$ cat src/rtl/round_sequencer.sv
// Round sequencer for the ASCON permutation: steps n rounds with constants and first/last flags.
// Optional ROUND_SEQ_ABORT_EN adds an abort input that cancels a running or completed request.
module round_sequencer #(
    parameter int unsigned MAX_ROUNDS = 12
) (
    input  logic       clk,
    input  logic       rst_n,
    input  logic       start_valid,
    output logic       start_ready,
    input  logic [3:0] nrounds,
    input  logic       stall,
    output logic       round_en,
    output logic [3:0] round_idx,
    output logic [7:0] rc,
    output logic       round_first,
    output logic       round_last,
    output logic       busy,
    output logic       done_valid,
    input  logic       done_ready
`ifdef ROUND_SEQ_ABORT_EN
    ,
    input  logic       abort
`endif
);

    localparam int unsigned CNT_W = 4;

    typedef enum logic [1:0] {
        IDLE,
        RUN,
        HOLD
    } state_t;

    state_t           state_q, state_d;
    logic [CNT_W-1:0] idx_d;
    logic [CNT_W-1:0] n_q, n_d;
    logic [CNT_W-1:0] n_clamp;
    logic [CNT_W-1:0] rc_i;
    logic             done_d;
    logic             busy_d;
    logic             abort_c;
    logic             at_last_c;

`ifdef ROUND_SEQ_ABORT_EN
    assign abort_c = abort;
`else
    assign abort_c = 1'b0;
`endif

    // Out-of-range round counts fall back to the full permutation
    assign n_clamp = ((nrounds == '0) || (nrounds > CNT_W'(MAX_ROUNDS)))
                     ? CNT_W'(MAX_ROUNDS) : nrounds;

    assign start_ready = (state_q == IDLE);
    assign round_en    = (state_q == RUN) && !stall;
    assign at_last_c   = (round_idx == n_q - CNT_W'(1));
    assign round_first = round_en && (round_idx == '0);
    assign round_last  = round_en && at_last_c;

    // Constant index offsets short permutations onto the tail of the 12-round schedule
    assign rc_i = CNT_W'(MAX_ROUNDS) - n_q + round_idx;
    assign rc   = (state_q == RUN) ? {~rc_i, rc_i} : 8'h00;

    always_ff @(posedge clk or negedge rst_n) begin
        if (!rst_n) begin
            state_q    <= IDLE;
            round_idx  <= '0;
            n_q        <= CNT_W'(MAX_ROUNDS);
            done_valid <= 1'b0;
            busy       <= 1'b0;
        end else begin
            state_q    <= state_d;
            round_idx  <= idx_d;
            n_q        <= n_d;
            done_valid <= done_d;
            busy       <= busy_d;
        end
    end

    always_comb begin
        state_d = state_q;
        idx_d   = round_idx;
        n_d     = n_q;
        done_d  = 1'b0;
        busy_d  = 1'b0;

        unique case (state_q)
            IDLE: begin
                if (start_valid) begin
                    n_d     = n_clamp;
                    idx_d   = '0;
                    state_d = RUN;
                end
            end
            RUN: begin
                if (!stall) begin
                    idx_d = round_idx + CNT_W'(1);
                    if (at_last_c) begin
                        state_d = HOLD;
                    end
                end
            end
            HOLD: begin
                if (done_ready) begin
                    state_d = IDLE;
                end
            end
            default: state_d = IDLE;
        endcase

        // Abort overrides every other transition once a request is in flight
        if (abort_c && (state_q != IDLE)) begin
            state_d = IDLE;
            idx_d   = '0;
        end

        done_d = (state_d == HOLD);
        busy_d = (state_d != IDLE);
    end

endmodule
$ cat config.mk
export PLATFORM = ihp-sg13g2
export DESIGN_NAME = round_sequencer
export DESIGN_NICKNAME = d
export VERILOG_FILES = /design/src/rtl/round_sequencer.sv
export SDC_FILE = /design/constraint.sdc
export NUM_CORES = 1
export LEC_CHECK = 0
export BUFFER_PORTS_ARGS = -buffer_cell sg13g2_buf_2
export CORE_AREA = 20 20 83 86
export CTS_CLUSTER_DIAMETER = 150
export DETAILED_ROUTE_END_ITERATION = 10
export DIE_AREA = 0 0 103 106
export MAX_ROUTING_LAYER = Metal4
export PLACE_DENSITY = 0.66
export SYNTH_ARGS = -nofsm -noshare
export SYNTH_HDL_FRONTEND = slang
export SYNTH_SLANG_ARGS = --single-unit
$ cat constraint.sdc
create_clock -name clk -period 1.25 [get_ports clk]
set_clock_uncertainty 0.1 [all_clocks]
set_input_delay 0.125 -clock clk [delete_from_list [all_inputs] [get_ports clk]]
set_output_delay 0.125 -clock clk [all_outputs]
set_load 0.05 [all_outputs]
Yosys cells after proc, flatten, opt, wreduce, memory -nomap -nowiden
Index checks and enable logic that the tools add are counted.
{ "totals": {"register_bits": 12, "word_cells": 39} }
{ "classes": {"add_sub_neg": 4, "n_lt_le_gt_ge": 1, "n_eq_ne": 6, "mux": 10, "bitwise_logic": 1, "reduce_logical": 12} }
{ "ops": {"columns": ["op", "n"], "rows": [
  ["$mux 4", 3],
  ["$logic_not 4->1", 2],
  ["$mux 2", 4],
  ["$mux 8", 1],
  ["$pmux 4 s2", 1],
  ["$pmux 2 s3", 1],
  ["$add 4x1->4 const B", 1],
  ["$add 4x4->4", 1],
  ["$eq 2x2->1 const B", 2],
  ["$eq 4x4->1", 1],
  ["$gt 4x4->1 const B", 1],
  ["$ne 2x2->1 const B", 2],
  ["$not 4->4", 1],
  ["$reduce_bool 2->1", 2],
  ["$sub 4x1->4 const B", 1],
  ["$sub 4x4->4 const A", 1],
  ["$logic_and 1x1->1", 3],
  ["$reduce_and 3->1", 1],
  ["$eq 2x1->1 const B", 1],
  ["$logic_not 2->1", 1],
  ["$reduce_and 2->1", 1],
  ["$logic_not 1->1", 1],
  ["$logic_or 1x1->1", 1]
]} }

Logic depth before layout (Yosys ltp)
Gate-level depths: netlist (run 1).
{ "depth": {"word_depth": 6, "ltp_mapped": 6, "mapped_depth_nobuf": 5} }

Worst setup path after synthesis (run 1)
OpenSTA, ideal clock, no wires.
{ "synth_timing": {"kind": "register -> output", "startpoint": "register state_q[1]", "endpoint": "output round_first", "arrival_time_ns": 1.731, "required_time_ns": 1.025, "setup_slack_ns": -0.706, "path_stages_with_launch": 6, "cell_sequence": "dfrbpq_1 > nand2b_1 > buf_2 > nor2_1 > nand2b_1 > nor4_1"} }
{ "synth_between": {"elab_chain_cells": 3} }
{ "synth_rtl": {"columns": ["item", "line_no", "rtl"], "rows": [
  ["from (decl)", "34", "state_t state_q, state_d;"],
  ["from (signal assigned)", "72", "state_q <= state_d;"],
  ["$eq 2x1->1", "55", "assign round_en = (state_q == RUN) && !stall;"],
  ["$logic_and 1x1->1", "55", null],
  ["net round_en", "12", "output logic round_en,"],
  ["$logic_and 1x1->1", "57", "assign round_first = round_en && (round_idx == '0);"],
  ["to (decl)", "15", "output logic round_first,"]
]} }
The timed path passes the listed nets, and every way through them passes these cells.

Worst setup path in the final report (run 1)
{ "layout_timing": {"startpoint": "register round_idx[1]", "endpoint": "output rc[7]"} }
{ "layout_between": {"elab_chain_cells": 3} }
{ "layout_rtl": {"columns": ["item", "line_no", "rtl"], "rows": [
  ["from (decl)", "13", "output logic [3:0] round_idx,"],
  ["from (signal assigned)", "73", "round_idx <= idx_d;"],
  ["$add 4x4->4", "61", "assign rc_i = CNT_W'(MAX_ROUNDS) - n_q + round_idx;"],
  ["$not 4->4", "62", "assign rc = (state_q == RUN) ? {~rc_i, rc_i} : 8'h00;"],
  ["$mux 8", "62", null],
  ["to (decl)", "14", "output logic [7:0] rc,"]
]} }
No other way between the ends.

==> flow_summary_export.csv, run 1 <==
group,metric,value,unit
global_route,grt_overflow,0,
routing,drt_iter0_markers,31,
logic_synthesis,yosys.area.top_type,"dfrbpq_1",
final_layout,n_fill_cell,228,
critical_path,arrival,1.18,ns
routing,viasPerCell,5.95,
logic_synthesis,synth_common_cells,"dfrbpq_1 (11), o21ai_1 (11), nand2_1 (8)",
critical_path,slowest_delay,0.22,ns
final_layout,fin_area,1850,sq um
global_route,antenna_found_initial,0,
clocking,root_buffer,"buf_2",
timing,relSlewSlack,89.6,%
final_layout,syn_to_final_growth,42.8,%
logic_synthesis,syn_inst,86,
critical_path,cp_cell_sequence,"nand2b_1 -> a21oi_2 -> mux2_1 -> xnor2_1 -> and2_2 -> buf_8",
critical_path,slowest_stage,"dfrbpq_2",
routing,drc,0,
critical_path,critPathMaxFanout,4,
global_route,grt_max_degree,9,
timing,tightest_slew,0.262,ns
die,dieArea,10900,sq um
min_path,hp-class,"in2reg",
clocking,cts_max_level,1,
critical_path,endpoint_kind,"primary output",
clocking,clk_path_buf_depth,2,
critical_path,crit_required,1.02,ns
die,die_w,103,um
global_route,track_usage,6.23,%
global_route,grt_pass1_vias,803,
logic_synthesis,yosys_warnings,1,
final_layout,nNetsFinal,141,
place,hpwl,2.45,mm
routing,postRouteWirelength,3.31,mm
timing,post-route-period-util,112,%
place,post_dp_cell_area,1630,sq um
final_layout,drive_gt1_share,40.5,%
logic_synthesis,ys_seq_area_share,41.7,%
die,num_rows,16,
timing,fmaxAchievable,0.713,GHz
logic_synthesis,ys.flop_type,"dfrbpq_1",
die,tap_cells,0,
logic_synthesis,syn_area,1290,sq um
timing,layout_setup_ws,-0.152,ns
logic_synthesis,synth.distinct_cells,24,
place,place_congestion,0.656,
die,core,3770,sq um
die,ios,27,
die,die_h,106,um
clocking,cts_sinks,11,
place,port_buffers,26,
timing,finalHoldViolCount,0,
timing,tns,-0.428,ns
routing,vias,779,
critical_path,path_class,"reg2out",
global_route,grt_pass1_wl,5.13,mm
logic_synthesis,synth.avg_cell_area,15.0,sq um
timing,rsz0062_at_grt,"yes",
timing,drv_fanout,0,
clocking,clock_latency,0.17,ns
timing,finalMaxSlewViolations,0,
clocking,cts_tree,"done",
timing,setup_viol,4,
clocking,clk_pin_slew_worst_paths,0.07,ns
timing,period_needed,1.40,ns
die,start_util,34.3,%
critical_path,worstSetupStartpointType,"register",
routing,first_pass_iters,4,
run_status,status,"finished with violations",
final_layout,post-route-util,48.9,%
clocking,cts_made_buffers,3,
logic_synthesis,synth_fp_nets,95,
logic_synthesis,ys_ff_latch,11,
logic_synthesis,synth_top_area_share,41.7,%
job,cap_viol_max_count,0,
run_status,failed_checks,"negative setup slack",
routing,ant_nets,0,
timing,whs,0.0326,ns
logic_synthesis,synthTopCellsByArea,"dfrbpq_1 (42%), o21ai_1 (7.7%), nand2_1 (4.5%), xnor2_1 (4.5%), mux2_1 (4.2%)",
routing,wire_per_inst,25.3,um
final_layout,antennaDiodeCount,0,
[worst max-delay path: cells and delay by family (launching register included)]
family,cells,cell delay (ns)
AND/OR/NAND/NOR,2,0.27
multiplexers,1,0.19
buffers and inverters,1,0.09
flip-flops,1,0.22
XOR/XNOR,1,0.16
AO/OA/AOI/OAI,1,0.09
[metal layers]
metal | global-route usage (%) | vias to the layer above | wire [um]
Metal1 | - | 394 | -
Metal2 | 11.8 | 352 | 1740
Metal3 | 6.68 | 33 | 1410
Metal4 | 0 | 0 | 159
Metal5 | - | - | 0
[cells in the final DEF, fill, tap and decap left out, drive strengths merged, types with 3 or more instances in the layout]
cell,instances
a21o,4
a21oi,5
and2,5
buf,46
dfrbpq,11
inv,3
mux2,4
nand2,9
nand2b,6
nor2,7
nor3,6
o21ai,11
xnor2,4
[state kept, by name, summed over array words and instances (netlist names)]
register / cells
n_q: 4
state_q: 2
round_idx: 4
busy: 1
[cell families after synthesis]
logic type / after synthesis / share of synthesized area, %
simple gates: 41 / 28.2
compound gates: 20 / 15.6
flops: 11 / 41.7
xor+xnor: 6 / 6.73
mux: 4 / 5.75
buf+inv: 4 / 2.10
[timing repair]
action                     in CTS  in global routing
hold endpoints to repair        0                  0
pin swaps                       6                  5
resized for setup              16                 11
hold buffers                    0                  0
setup buffers                   5                  2
setup endpoints to repair       5                  9
gates cloned                    0                  0
[stage by stage]
stage	setup WS, ns	instances
detailed placement	0.0124	122
global placement	0.0482	122
CTS	-0.104	131
finish	-0.152	131
floorplan	-0.196	86
global route	-0.224	131
[path summary, 6_finish.rpt]
| kind | from | endpoint | slack, ns | cells after the start |
|---|---|---|---|---|
| min in group asynchronous | rst_n | n_q[3] | 0.04 | 1 |
| worst max register to register | round_idx[1] | state_q[1] | 0.05 | 6 |
| max in group asynchronous | rst_n | state_q[0] | 0.68 | 2 |
| worst max-delay path | round_idx[1] | rc[7] | -0.15 | 6 |
| worst min register to register | n_q[0] | n_q[0] | 0.22 | 2 |
| worst min-delay path | nrounds[0] | n_q[0] | 0.03 | 3 |
[final cells by class]
type	count	area [sq um]	area share, %
Multi-Input combinational cell	71	773	41.8
Sequential cell	11	553	30.0
Timing Repair Buffer	43	477	25.8
Clock buffer	3	27.2	1.47
Inverter	2	10.9	0.589
Clock inverter	1	5.44	0.295
Power of run 1 is not shown: default switching activity piles up to over one toggle a cycle in this logic, so the estimate is an artifact.
==> run 2: changes to the inputs <==
Settings changed: PLACE_DENSITY 0.66 to 0.56.
==> flow_summary_export.csv, run 2 (same netlist as run 1, synthesis figures left out) <==
group,metric,value,unit
clocking,clk_pin_slew_worst_paths,0.06,ns
min_path,holdPathStages,3,
timing,relSlewSlack,92.5,%
global_route,antenna_found_initial,0,
timing,fmaxAchievable,0.734,GHz
final_layout,nNetsFinal,147,
place,dp_slack,0.00797,ns
critical_path,endpoint_kind,"primary output",
routing,postRouteWirelength,3.03,mm
job,cap_viol_max_count,0,
die,start_util,34.3,%
place,hpwl,2.37,mm
global_route,gr-usage-metal3,5.83,%
global_route,track_usage,5.62,%
final_layout,reg_top3,"n_q (4), round_idx (4), state_q (2)",
die,num_rows,16,
critical_path,arrival,1.14,ns
routing,ant_nets,0,
global_route,grt_max_degree,9,
critical_path,crit_cells,6,
routing,first_pass_iters,4,
critical_path,cp_cell_sequence,"xor2_1 -> buf_1 -> o21ai_1 -> nor4_2 -> and2_2 -> buf_8",
timing,whs,0.0423,ns
critical_path,slowest_delay,0.20,ns
global_route,busiest_layer,"Metal2",
timing,post-route-period-util,109,%
timing,rsz0062_at_grt,"yes",
die,core,3770,sq um
final_layout,final_cell_mix,"buf_2 (25), buf_1 (20), o21ai_1 (11)",
run_status,failed_checks,"negative setup slack",
global_route,use_metal4,0,%
clocking,cts_tree,"done",
timing,drv_fanout,0,
global_route,grt_pass1_wl,4.67,mm
final_layout,mostFrequentLayoutCell,"buf_2",
die,die_w,103,um
timing,finalMaxSlewViolations,0,
critical_path,path_class,"reg2out",
final_layout,syn_to_final_growth,44.9,%
critical_path,critPathMaxFanout,5,
clocking,root_buffer,"buf_2",
timing,tns,-0.181,ns
die,dieArea,10900,sq um
critical_path,slowest_stage,"dfrbpq_2",
critical_path,worstSetupStartpointType,"register",
clocking,clk_path_buf_depth,2,
critical_path,rr_worst_depth,6,
clocking,clock_latency,0.17,ns
timing,layout_setup_ws,-0.112,ns
clocking,cts_made_buffers,3,
min_path,hp-class,"in2reg",
final_layout,post-route-util,49.7,%
clocking,cts_max_level,1,
final_layout,drive_gt1_share,38.7,%
routing,drt_iter0_markers,57,
routing,dr_wl_metal4,41,um
final_layout,antennaDiodeCount,0,
die,ios,27,
die,tap_cells,0,
place,port_buffers,26,
critical_path,cp_top_family,"simple AND/OR/NAND/NOR gates",
global_route,gr-usage-metal2,10.9,%
timing,setup_viol,3,
routing,wire_per_inst,22.1,um
timing,finalHoldViolCount,0,
routing,dr_wl_metal3,1.16,mm
global_route,grt_overflow,0,
global_route,grt_pass1_vias,733,
timing,period_needed,1.36,ns
place,place_congestion,0.650,
critical_path,crit_required,1.02,ns
clocking,ctsHoldBuffers,0,
critical_path,worst-path-buf-inv,2,
routing,drc,0,
routing,vias,739,
die,die_h,106,um
timing,tightest_slew,0.189,ns
run_status,status,"finished with violations",
routing,metal2Wirelength,1.83,mm
routing,viasPerCell,5.39,
clocking,cts_sinks,11,
[run 2: cell count changes in the layout (fill, tap and decap cells not counted), sizes merged]
cell / delta
buf: +6
[run 2: final cells by class]
class	instances	area, sq um
flip-flops and latches	11	553
clock buffers	3	27.2
repair buffers	49	510
clock inverters	1	5.44
multi-input cells	71	767
fillers	225	1900
inverters	2	10.9
[run 2: layer usage]
metal	share of wire (%)	vias up
Metal1	-	403
Metal3	38	10
Metal2	60	326
Metal5	0	-
Metal4	1.4	0
[run 2: metrics by stage]
| step | instances | cell area (sq um) |
|---|---|---|
| 3_5_place_dp | 121 | 1620 |
| 4_1_cts | 131 | 1760 |
| 5_1_grt | 137 | 1870 |
| 6_report | 137 | 1870 |
| 3_3_place_gp | 121 | 1620 |
| 2_1_floorplan | 86 | 1330 |
[run 2: timing repair]
item,CTS,global route
pin swaps,5,11
setup buffers,6,7
gates resized for setup,11,14
setup endpoints to repair,5,10
[run 2: tightest hold or removal path: cells and delay by family]
| kind | cells | cell delay, ns |
|---|---|---|
| compound gates | 1 | 0.05 |
| simple gates | 1 | 0.04 |
| buf+inv | 1 | 0.07 |
[run 2: path summary, 6_finish.rpt]
kind | startpoint | to | slack (ns)
max in group asynchronous | rst_n | round_idx[0] | 0.72
min reg2reg | n_q[1] | n_q[1] | 0.23
max reg2reg | n_q[3] | state_q[1] | 0.09
min | nrounds[1] | n_q[1] | 0.04
max | n_q[3] | round_last | -0.11
min in group asynchronous | rst_n | round_idx[3] | 0.08
Power of run 2 is left out for the same reason.
==> run 3: changes to the inputs <==
Clock period 1.25 ns to 1.6 ns, I/O delays scaled along.
==> flow_summary_export.csv, run 3 (same netlist as run 1, synthesis figures left out) <==
group,metric,value,unit
die,num_rows,16,
clocking,ctsHoldBuffers,0,
timing,drv_fanout,0,
place,port_buffers,26,
clocking,clk_pin_slew_worst_paths,0.07,ns
critical_path,crit_required,1.34,ns
clocking,cts_made_buffers,3,
place,hpwl,2.22,mm
die,die_h,106,um
die,start_util,34.3,%
final_layout,antennaDiodeCount,0,
critical_path,path_class,"reg2out",
timing,rsz0062_at_grt,"no",
routing,drc,0,
critical_path,worst-path-buf-inv,1,
run_status,status,"finished, final reports clean",
place,place_congestion,0.613,
timing,fmaxAchievable,0.669,GHz
timing,tightest_slew,0.208,ns
routing,drt_iter0_markers,27,
global_route,antenna_found_initial,0,
timing,finalMaxSlewViolations,0,
final_layout,nNetsFinal,132,
critical_path,endpoint_kind,"primary output",
timing,post-route-period-util,93.4,%
timing,finalHoldViolCount,0,
routing,postRouteWirelength,2.70,mm
critical_path,critPathMaxFanout,5,
final_layout,drive_gt1_share,31.1,%
clocking,clock_latency,0.16,ns
timing,period_needed,1.49,ns
final_layout,reg_top3,"n_q (4), round_idx (4), state_q (2)",
critical_path,slowest_delay,0.26,ns
min_path,hp-class,"in2reg",
critical_path,slowest_stage,"dfrbpq_1",
global_route,track_usage,4.94,%
die,tap_cells,0,
routing,viasPerCell,5.47,
die,ios,27,
critical_path,worstSetupStartpointType,"register",
global_route,grt_max_degree,9,
final_layout,final_cell_mix,"buf_2 (30), o21ai_1 (11), dfrbpq_1 (10)",
final_layout,syn_to_final_growth,25.7,%
timing,setup_viol,0,
final_layout,fin_area,1630,sq um
critical_path,arrival,1.23,ns
global_route,grt_overflow,0,
die,die_w,103,um
clocking,cts_sinks,11,
job,cap_viol_max_count,0,
clocking,cts_max_level,1,
timing,tns,0,ns
final_layout,fin_cells,122,
place,post_dp_cell_area,1570,sq um
die,core,3770,sq um
clocking,cts_tree,"done",
clocking,root_buffer,"buf_2",
global_route,grt_pass1_wl,4.22,mm
clocking,clk_path_buf_depth,2,
die,dieArea,10900,sq um
routing,wire_per_inst,22.1,um
critical_path,cp_top_family,"simple AND/OR/NAND/NOR gates",
place,dp_cells,116,
timing,relSlewSlack,91.7,%
routing,vias,667,
routing,ant_nets,0,
critical_path,cp_cell_sequence,"xor2_1 -> mux2_2 -> nor4_2 -> and2_1 -> buf_2",
final_layout,mostFrequentLayoutCell,"buf_2",
routing,first_pass_iters,3,
global_route,grt_pass1_vias,680,
-- run 3: cell count changes in the layout (fill, tap and decap cells not counted), moves of 5 or more --
cell,before,now
buf_1,20,7
buf_8,7,0
dfrbpq_1,3,10
dfrbpq_2,8,1
buf_2,25,30
-- run 3: metal layers --
metal	wire length, um	GRT usage, %	share of wire [%]
Metal2	1590	9.33	59
Metal3	1110	5.33	41
Metal4	0	0	0
Metal5	0	-	0
-- run 3: repair_timing --
action	CTS	global route
setup buffers	0	2
endpoints found under the setup margin	0	1
resized for setup	0	3
-- run 3: through the flow --
stage          hold slack (ns)  setup slack, ns  utilization (%)
2_1_floorplan            0.157           0.0890                -
3_3_place_gp             0.193            0.271             41.6
3_5_place_dp             0.202            0.260             41.6
4_1_cts                 0.0770           0.0665             42.5
5_1_grt                 0.0752          0.00543             43.1
6_report                0.0817            0.106             43.1
-- run 3: worst paths after layout --
check                             startpoint      endpoint  depth (start not counted)  slack, ns
worst min-delay path              nrounds[1]        n_q[1]                          3       0.08
worst min register to register        n_q[3]        n_q[3]                          1       0.23
worst max-delay path            round_idx[1]    round_last                          5       0.11
worst max register to register  round_idx[1]    state_q[1]                          4       0.45
min in group asynchronous              rst_n          busy                          1       0.09
max in group asynchronous              rst_n  round_idx[2]                          2       1.03
-- run 3: tightest hold or removal path, delay by kind of cell --
kind | cells | cell delay, ns
AO/OA/AOI/OAI | 1 | 0.05
AND/OR/NAND/NOR | 1 | 0.03
buffers and inverters | 1 | 0.07
-- run 3: area by class of cell --
cell class / count / area [sq um]
Clock buffer: 3 / 27.2
Clock inverter: 1 / 5.44
Fill cell: 259 / 2150
Inverter: 2 / 10.9
Multi-Input combinational cell: 71 / 746
Sequential cell: 11 / 541
Timing Repair Buffer: 34 / 296
Power of run 3 is left out for the same reason.
